**src/rtl/xge_channel_emu_if.sv**
```systemverilog
// xge_channel_emu_if: MAC-side word stream entering and leaving the channel emulator.
interface xge_channel_emu_if #(
    parameter int DATA_W = 64,
    parameter int CTRL_W = 8
);
    logic [DATA_W-1:0] rxd_i;
    logic [CTRL_W-1:0] rxc_i;
    logic [DATA_W-1:0] txd_o;
    logic [CTRL_W-1:0] txc_o;

    // Stream endpoint (MAC model): drives ingress words, observes egress words.
    modport master (output rxd_i, output rxc_i, input txd_o, input txc_o);
    // Channel: consumes ingress words, produces delayed egress words.
    modport slave (input rxd_i, input rxc_i, output txd_o, output txc_o);
endinterface

```
**src/rtl/xge_channel_emu.sv**
```systemverilog
// xge_channel_emu: one direction of a PHY-side link with a run-time adjustable delay.
// Delay changes are applied only across an idle gap long enough that no frame word
// is dropped or repeated. Also provides link-down forcing and egress frame counting.
// Optional single-bit error injection is built when CHANNEL_ERR_INJ_EN is defined.
module xge_channel_emu #(
    parameter int          DATA_W     = 64,
    parameter int          CTRL_W     = 8,
    parameter int          ADDR_W     = 5,
    parameter int          MAX_DELAY  = 31,
    parameter int          INIT_DELAY = 8,
    parameter logic [63:0] IDLE_D     = 64'h0707070707070707,
    parameter logic [7:0]  IDLE_C     = 8'hFF
) (
    input  logic                clk,
    input  logic                rst,
    xge_channel_emu_if.slave    bus,
    input  logic [ADDR_W-1:0]   delay_i,
    input  logic                delay_wr_i,
    output logic [ADDR_W-1:0]   delay_o,
    output logic                delay_pend_o,
    input  logic                link_up_i,
    output logic [31:0]         frame_cnt_o,
    input  logic                err_inj_i,
    output logic                err_inj_done_o
);
    localparam int                 DEPTH     = 1 << ADDR_W;
    localparam int                 WORD_W    = CTRL_W + DATA_W;
    localparam logic [WORD_W-1:0]  IDLE_WORD = {IDLE_C[CTRL_W-1:0], IDLE_D[DATA_W-1:0]};
    localparam logic [ADDR_W-1:0]  MAX_D     = ADDR_W'(MAX_DELAY);
    localparam logic [ADDR_W-1:0]  INIT_D    = ADDR_W'(INIT_DELAY);

    logic [WORD_W-1:0] r_mem [DEPTH];
    logic [ADDR_W-1:0] r_wr_ptr;
    logic [ADDR_W-1:0] r_delay;
    logic [ADDR_W-1:0] r_pend_delay;
    logic              r_pend;
    logic [ADDR_W:0]   r_idle_run;
    logic [31:0]       r_frame_cnt;
    logic              r_prev_idle;

    logic [WORD_W-1:0] w_in_word;
    logic              w_in_idle;
    logic [ADDR_W-1:0] w_rd_addr;
    logic [WORD_W-1:0] w_link_word;
    logic              w_out_idle;
    logic              w_delay_ok;
    logic [ADDR_W-1:0] w_need;
    logic              w_apply;

    assign w_in_word  = {bus.rxc_i, bus.rxd_i};
    assign w_in_idle  = (w_in_word == IDLE_WORD);
    assign w_rd_addr  = r_wr_ptr - r_delay;
    assign w_out_idle = (w_link_word == IDLE_WORD);

    // A new delay is only safe once the idle gap covers both the old and new latency.
    assign w_delay_ok = delay_wr_i && (delay_i <= MAX_D);
    assign w_need     = (r_delay > r_pend_delay) ? r_delay : r_pend_delay;
    assign w_apply    = r_pend && (r_idle_run >= {1'b0, w_need});

    // Circular buffer: store every ingress word, advance the write pointer each cycle.
    always_ff @(posedge clk) begin
        // NOTE: sequential state uses <= so every register samples pre-edge values.
        if (rst) begin
            // NOTE: the buffer is cleared to idle so no pre-reset word can reach the output.
            for (int i = 0; i < DEPTH; i++) begin
                r_mem[i] <= IDLE_WORD;
            end
            r_wr_ptr <= '0;
        end else begin
            r_mem[r_wr_ptr] <= w_in_word;
            r_wr_ptr        <= r_wr_ptr + ADDR_W'(1);
        end
    end

    // Count consecutive idle ingress words, saturating at all-ones.
    always_ff @(posedge clk) begin
        if (rst || !w_in_idle) begin
            r_idle_run <= '0;
        end else if (r_idle_run != '1) begin
            r_idle_run <= r_idle_run + (ADDR_W + 1)'(1);
        end
    end

    // Pend legal delay writes; apply the pending delay once the idle gap is long enough.
    always_ff @(posedge clk) begin
        if (rst) begin
            r_delay      <= INIT_D;
            r_pend_delay <= '0;
            r_pend       <= 1'b0;
        end else if (w_delay_ok) begin
            r_pend_delay <= delay_i;
            r_pend       <= 1'b1;
        end else if (w_apply) begin
            r_delay <= r_pend_delay;
            r_pend  <= 1'b0;
        end
    end

    // Select the egress word: bypass at zero delay, buffer otherwise, idle when link is down.
    always_comb begin
        // NOTE: assigning a default first keeps this block purely combinational (no latch).
        w_link_word = IDLE_WORD;
        if (link_up_i) begin
            if (r_delay == '0) begin
                w_link_word = w_in_word;
            end else begin
                w_link_word = r_mem[w_rd_addr];
            end
        end
    end

    // Count egress idle-to-non-idle transitions as seen after link forcing.
    always_ff @(posedge clk) begin
        if (rst) begin
            r_frame_cnt <= '0;
            r_prev_idle <= 1'b1;
        end else begin
            r_prev_idle <= w_out_idle;
            if (r_prev_idle && !w_out_idle) begin
                r_frame_cnt <= r_frame_cnt + 32'd1;
            end
        end
    end

`ifdef CHANNEL_ERR_INJ_EN
    logic r_err_inj_d;
    logic r_armed;
    logic w_inj_hit;

    // Corrupt the first all-data egress word after arming.
    assign w_inj_hit = r_armed && (w_link_word[WORD_W-1 -: CTRL_W] == '0);

    // Arm on a rising edge of err_inj_i; disarm on the cycle the flip happens.
    always_ff @(posedge clk) begin
        r_err_inj_d <= err_inj_i;
        if (rst || w_inj_hit) begin
            r_armed <= 1'b0;
        end else if (err_inj_i && !r_err_inj_d) begin
            r_armed <= 1'b1;
        end
    end

    assign bus.txd_o      = w_link_word[DATA_W-1:0] ^ {{(DATA_W-1){1'b0}}, w_inj_hit};
    assign err_inj_done_o = w_inj_hit;
`else
    logic w_unused_err_inj;

    assign w_unused_err_inj = err_inj_i;
    assign bus.txd_o        = w_link_word[DATA_W-1:0];
    assign err_inj_done_o   = 1'b0;
`endif

    assign bus.txc_o    = w_link_word[WORD_W-1 -: CTRL_W];
    assign delay_o      = r_delay;
    assign delay_pend_o = r_pend;
    assign frame_cnt_o  = r_frame_cnt;
endmodule

```
**src/flat_wrapper.sv**
```systemverilog
// flat-port wrapper written by rule: the top's interface ports become plain ports
module xge_channel_emu_flat 
#(
    parameter int          DATA_W     = 64,
    parameter int          CTRL_W     = 8,
    parameter int          ADDR_W     = 5,
    parameter int          MAX_DELAY  = 31,
    parameter int          INIT_DELAY = 8,
    parameter logic [63:0] IDLE_D     = 64'h0707070707070707,
    parameter logic [7:0]  IDLE_C     = 8'hFF
)
  (clk, rst, delay_i, delay_wr_i, delay_o, delay_pend_o, link_up_i, frame_cnt_o, err_inj_i, err_inj_done_o, bus_rxd_i, bus_rxc_i, bus_txd_o, bus_txc_o);
  xge_channel_emu_if #(.DATA_W(DATA_W), .CTRL_W(CTRL_W)) bus_i ();
  input  logic clk;
  input  logic rst;
  input  logic [ADDR_W-1:0] delay_i;
  input  logic delay_wr_i;
  output logic [ADDR_W-1:0] delay_o;
  output logic delay_pend_o;
  input  logic link_up_i;
  output logic [31:0] frame_cnt_o;
  input  logic err_inj_i;
  output logic err_inj_done_o;
  input wire logic [$bits(bus_i.rxd_i)-1:0] bus_rxd_i;
  input wire logic [$bits(bus_i.rxc_i)-1:0] bus_rxc_i;
  output wire logic [$bits(bus_i.txd_o)-1:0] bus_txd_o;
  output wire logic [$bits(bus_i.txc_o)-1:0] bus_txc_o;
  assign bus_i.rxd_i = bus_rxd_i;
  assign bus_i.rxc_i = bus_rxc_i;
  assign bus_txd_o = bus_i.txd_o;
  assign bus_txc_o = bus_i.txc_o;
  xge_channel_emu #(.DATA_W(DATA_W), .CTRL_W(CTRL_W), .ADDR_W(ADDR_W), .MAX_DELAY(MAX_DELAY), .INIT_DELAY(INIT_DELAY), .IDLE_D(IDLE_D), .IDLE_C(IDLE_C)) u_core (.clk(clk), .rst(rst), .bus(bus_i), .delay_i(delay_i), .delay_wr_i(delay_wr_i), .delay_o(delay_o), .delay_pend_o(delay_pend_o), .link_up_i(link_up_i), .frame_cnt_o(frame_cnt_o), .err_inj_i(err_inj_i), .err_inj_done_o(err_inj_done_o));
endmodule
```
**config.mk**
```make
export PLATFORM = ihp-sg13g2
export DESIGN_NAME = xge_channel_emu_flat
export DESIGN_NICKNAME = d
export VERILOG_FILES = /design/src/rtl/xge_channel_emu_if.sv /design/src/rtl/xge_channel_emu.sv /design/src/flat_wrapper.sv
export SDC_FILE = /design/constraint.sdc
export NUM_CORES = 2
export LEC_CHECK = 0
export ABC_AREA = 1
export CELL_PAD_IN_SITES_DETAIL_PLACEMENT = 1
export CELL_PAD_IN_SITES_GLOBAL_PLACEMENT = 1
export CORE_MARGIN = 20
export CORE_UTILIZATION = 50
export CTS_CLUSTER_DIAMETER = 60
export CTS_CLUSTER_SIZE = 5
export DETAILED_ROUTE_END_ITERATION = 12
export DONT_BUFFER_PORTS = 1
export GPL_TIMING_DRIVEN = 0
export PLACE_DENSITY_LB_ADDON = 0.12
export SLEW_MARGIN = 20
export SYNTH_ARGS = -nofsm -noshare
export SYNTH_HDL_FRONTEND = slang
export SYNTH_SLANG_ARGS = --single-unit
```
**constraint.sdc**
```tcl
create_clock -name clk -period 2.65 [get_ports clk]
set_input_delay 0.265 -clock clk [delete_from_list [all_inputs] [get_ports clk]]
set_output_delay 0.265 -clock clk [all_outputs]
set_load 0.01 [all_outputs]
```
==> run summary <==
STA classifies the critical path endpoint as a register. The post-detailed-routing wire length is 1160000 um. In this run the power spent charging and discharging nets is 0.0281 W. In this run the tool buffered the top-level ports with 0 buffer cells. Registers are responsible for 40.3% of the overall power.

The height of the chip was 702 um. The checks that failed: max-fanout violations, negative setup slack. TritonCTS built the clock tree. The cell type with the highest aggregate area in the netlist is sg13g2_dfrbpq_1. The worst setup path is launched from a register.

The tools report the count of final hold-check violations as 0. For the worst setup path, the data required time is 3.03 ns. The later pin in the worst-skew pair is clocked with a latency of 0.53 ns. The tapcell count was 0. Counting I/O delays and the setup requirement, the final critical path takes 3.78 ns.

The layout has 27900 filler cells. The placer congestion estimate came out at 0.661. The number of antenna violations at the first check in global routing was 22. The flow ran to the end, but the final reports show violations.

For the number of distinct library cells after synthesis, the log shows 33. Net switching is 24.3% of the power. The maximum fanout count along the critical path was 8. STA puts the critical path data arrival time at 4.15 ns.

Measured on the finished design, the core utilization comes to 66.7%. The run gives 44.7% as the share of power burned in the clock network. Setup repair after global routing could not meet its margin everywhere. The top achievable clock speed is 0.265 GHz, and the via density per instance is 7.39. The tools report the total via count in the routed design as 141000. After global routing the overflow that remains totals 0.

Dividing the synthesized area by the synthesized cell count gives 15.0 um2. The finished layout holds 19100 standard cells, fillers aside. Area of the core: 0.435 mm2. The number of DRC violations after detailed routing came out at 0.

The combinational cell fraction of total power was 14.9%. The I/O pin count was 193; the count of final setup violators was 1544. For this configuration, the core starts out at a cell density of 50.3%. The first TritonRoute pass finished after 8 iterations. Most instantiated flip-flop cell in the synthesis netlist: sg13g2_dfrbpq_1. The worst setup path category is reg -> reg. The logs give 65.8% for the worst slew margin relative to its limit and 0.116 mm2 for the total area of sequential cells.

Counting flops and latches in the post-synthesis netlist gives 2359. Before CTS, the worst setup slack after placement is -3.35 ns. The CTS buffer count is 626, and the floorplan row count is 174.

The fraction of final layout cells with drive strength greater than 1 is 11.7%. The analysis attributes to cell leakage a power of 9220 nW. After synthesis, flip-flops and latches occupy 52.8% of the total area. The cell at the root of the clock tree was sg13g2_buf_16. The power density over the cells is 399 mW/mm2, and the combined global-route utilization of all metal layers is 28.2%. The area added between synthesis and finish is 32.5%.

For the maximum root-to-sink buffer count, the log shows 4. The area of combinational cells with multiple inputs is 0.0789 mm2, and the share of the clock period used by the worst path after layout is 143%. Counting every instance in the synthesized netlist gives 14600. The tightest hold path in the finished design has a slack of 0.228 ns. The overall die area is 0.492 mm2, and the summed instance area of the synthesized netlist is 0.219 mm2.

The run gives 124000 as the number of global-route vias before repair. The worst setup slack after layout was -1.13 ns; the max-slew violation count was 0. The net count of the finished layout is 19100. The clock-pin transition on the worst setup and hold timing paths works out to 0.02 ns.

After detailed routing, the average wire length per cell comes to 60.5 um. The total of max-cap violations was 0; the worst-margin pin slew was 0.859 ns. The most instantiated library cell after synthesis is sg13g2_nand2_1.

On the final layout, the worst clock skew is 0.0336 ns. The number of placed instances, taps included, is 18200. The run gives 871000 um as the half-perimeter wire length after detailed placement.

For the internal cell power, the log shows 0.0876 W. The number of max-fanout violations in the final report was 8; the width of the chip was 702 um. The share of the synthesized area in the top cell type was 52.8%; the maximum resistive drop on vdd was 0.0116 V. The count of clock tree sinks was 2359; the remaining antenna violation count was 0. After the first detailed-routing iteration, the DRC count stood at 22200.

The run gives 17 as the largest net degree at the start of global routing. The first global-routing pass estimated 1430000 um of wire. In this run the worst hold path is classified as in -> reg. The tools report the number of warnings printed during yosys synthesis as 1. For the level count of the clock H-tree, the log shows 7.

Ranked by total cell area, the synthesized netlist is headed by sg13g2_dfrbpq_1 (53%), sg13g2_nand2_1 (14%), sg13g2_o21ai_1 (9.7%). Counting instances in the post-synthesis netlist gives the leading cell types as sg13g2_nand2_1 (4239), sg13g2_dfrbpq_1 (2359), sg13g2_o21ai_1 (2350).
## cell usage in the layout, fill, tap and decap left out, drive strengths merged, types with 259 or more instances in the layout
| cell type | count |
|---|---|
| nor2 | 259 |
| nand3 | 493 |
| o21ai | 2350 |
| tiehi | 2359 |
| a22oi | 1028 |
| nand2 | 4266 |
| buf | 3475 |
| a21oi | 487 |
| inv | 1693 |
| dfrbpq | 2359 |
## final cells by class
class                           count  area share [%]
Buffer                           1422            6.83
Tie cell                         2360            5.90
Multi-Input combinational cell   9187            27.2
Inverter                         1662            3.17
Antenna cell                       30          0.0563
Sequential cell                  2359            39.8
Clock buffer                      659            10.3
Timing Repair Buffer             1420            6.65
Clock inverter                     31          0.0638
## metrics by stage
stage	instance area, um2	power (W)	setup TNS, ns
after CTS	286000	0.112	-281.12
after global placement	236000	0.0585	-559.76
after detailed placement	245000	0.0602	-974.98
final	290000	0.116	-517.25
after global routing	290000	0.116	-404.23
after floorplan	236000	0.0525	0
## sequential cells by signal, summed over array words and instances (netlist names)
signal / cells
u_core.delay_o: 5
u_core.delay_pend_o: 1
u_core.frame_cnt_o: 32
u_core.r_idle_run: 6
u_core.r_mem: 2304
u_core.r_pend_delay: 5
u_core.r_prev_idle: 1
u_core.r_wr_ptr: 5
## power groups by stage
stage	Combinational [W]	Sequential (W)	Clock (W)
final	0.0173	0.0467	0.0518
after global routing	0.0170	0.0467	0.0523
after CTS	0.0151	0.0466	0.0503
after detailed placement	0.0133	0.0469	0
after global placement	0.0116	0.0469	0
after floorplan	0.00561	0.0469	0
## critical path: stages, from the launching register on
cell,delay [ns]
sg13g2_dfrbpq_1,0.22
sg13g2_buf_2,0.15
sg13g2_inv_1,0.11
sg13g2_nand2_1,0.07
sg13g2_nor2_1,0.04
sg13g2_buf_1,0.21
sg13g2_inv_1,0.19
sg13g2_buf_2,0.29
sg13g2_buf_2,0.22
sg13g2_buf_1,0.34
sg13g2_nand3_1,0.23
sg13g2_nand2_2,0.15
sg13g2_nand2_1,0.07
sg13g2_nor2_1,0.08
sg13g2_nand2_2,0.20
sg13g2_nor2b_2,0.09
sg13g2_nand2_2,0.17
sg13g2_nor2b_2,0.09
sg13g2_nand2_2,0.16
sg13g2_buf_8,0.13
sg13g2_nand2_2,0.04
sg13g2_buf_8,0.09
sg13g2_buf_16,0.08
sg13g2_buf_16,0.07
sg13g2_nand2_2,0.06
sg13g2_a21oi_2,0.07
## kinds of logic (layout without fill, tap and decap cells)
family	Yosys count	in the layout	synth area share [%]
AND/OR/NAND/NOR	5282	5282	18.2
AO/OA/AOI/OAI	3866	3866	16.9
other	2	2390	0.00663
flip-flops	2359	2359	52.8
buffers and inverters	3087	5194	11.8
XOR/XNOR	36	36	0.239
multiplexers	3	3	0.0249
## routing by layer
metal | wire length, um | global-route usage [%] | vias up
Metal1 | - | - | 55900
Metal2 | 415000 | 56.7 | 67800
Metal3 | 434000 | 39.4 | 15500
Metal4 | 279000 | 18.2 | 2165
Metal5 | 29700 | 1.57 | -
## worst paths after layout
check,cells after the start,end,from,slack [ns]
max reg2reg,25,u_core.frame_cnt_o[17]$_SDFFE_PP0P_,u_core.delay_o[3]$_SDFFE_PP1P_,-1.13
max,25,u_core.frame_cnt_o[17]$_SDFFE_PP0P_,u_core.delay_o[3]$_SDFFE_PP1P_,-1.13
min reg2reg,2,u_core.r_mem[1][30]$_SDFFCE_PN0P_,u_core.r_mem[1][30]$_SDFFCE_PN0P_,0.29
min,3,u_core.r_mem[1][67]$_SDFFCE_PN1P_,bus_rxc_i[3],0.23
## what timing repair did
item / 4_1_cts / 5_1_grt
hold endpoints to repair: 32 / 0
gates resized for setup: 1473 / 429
endpoints found under the setup margin: 1761 / 1657
hold buffers: 26 / 0
pin swaps: 228 / 228
setup buffers: 111 / 105
(Power assumes the default switching activity.)
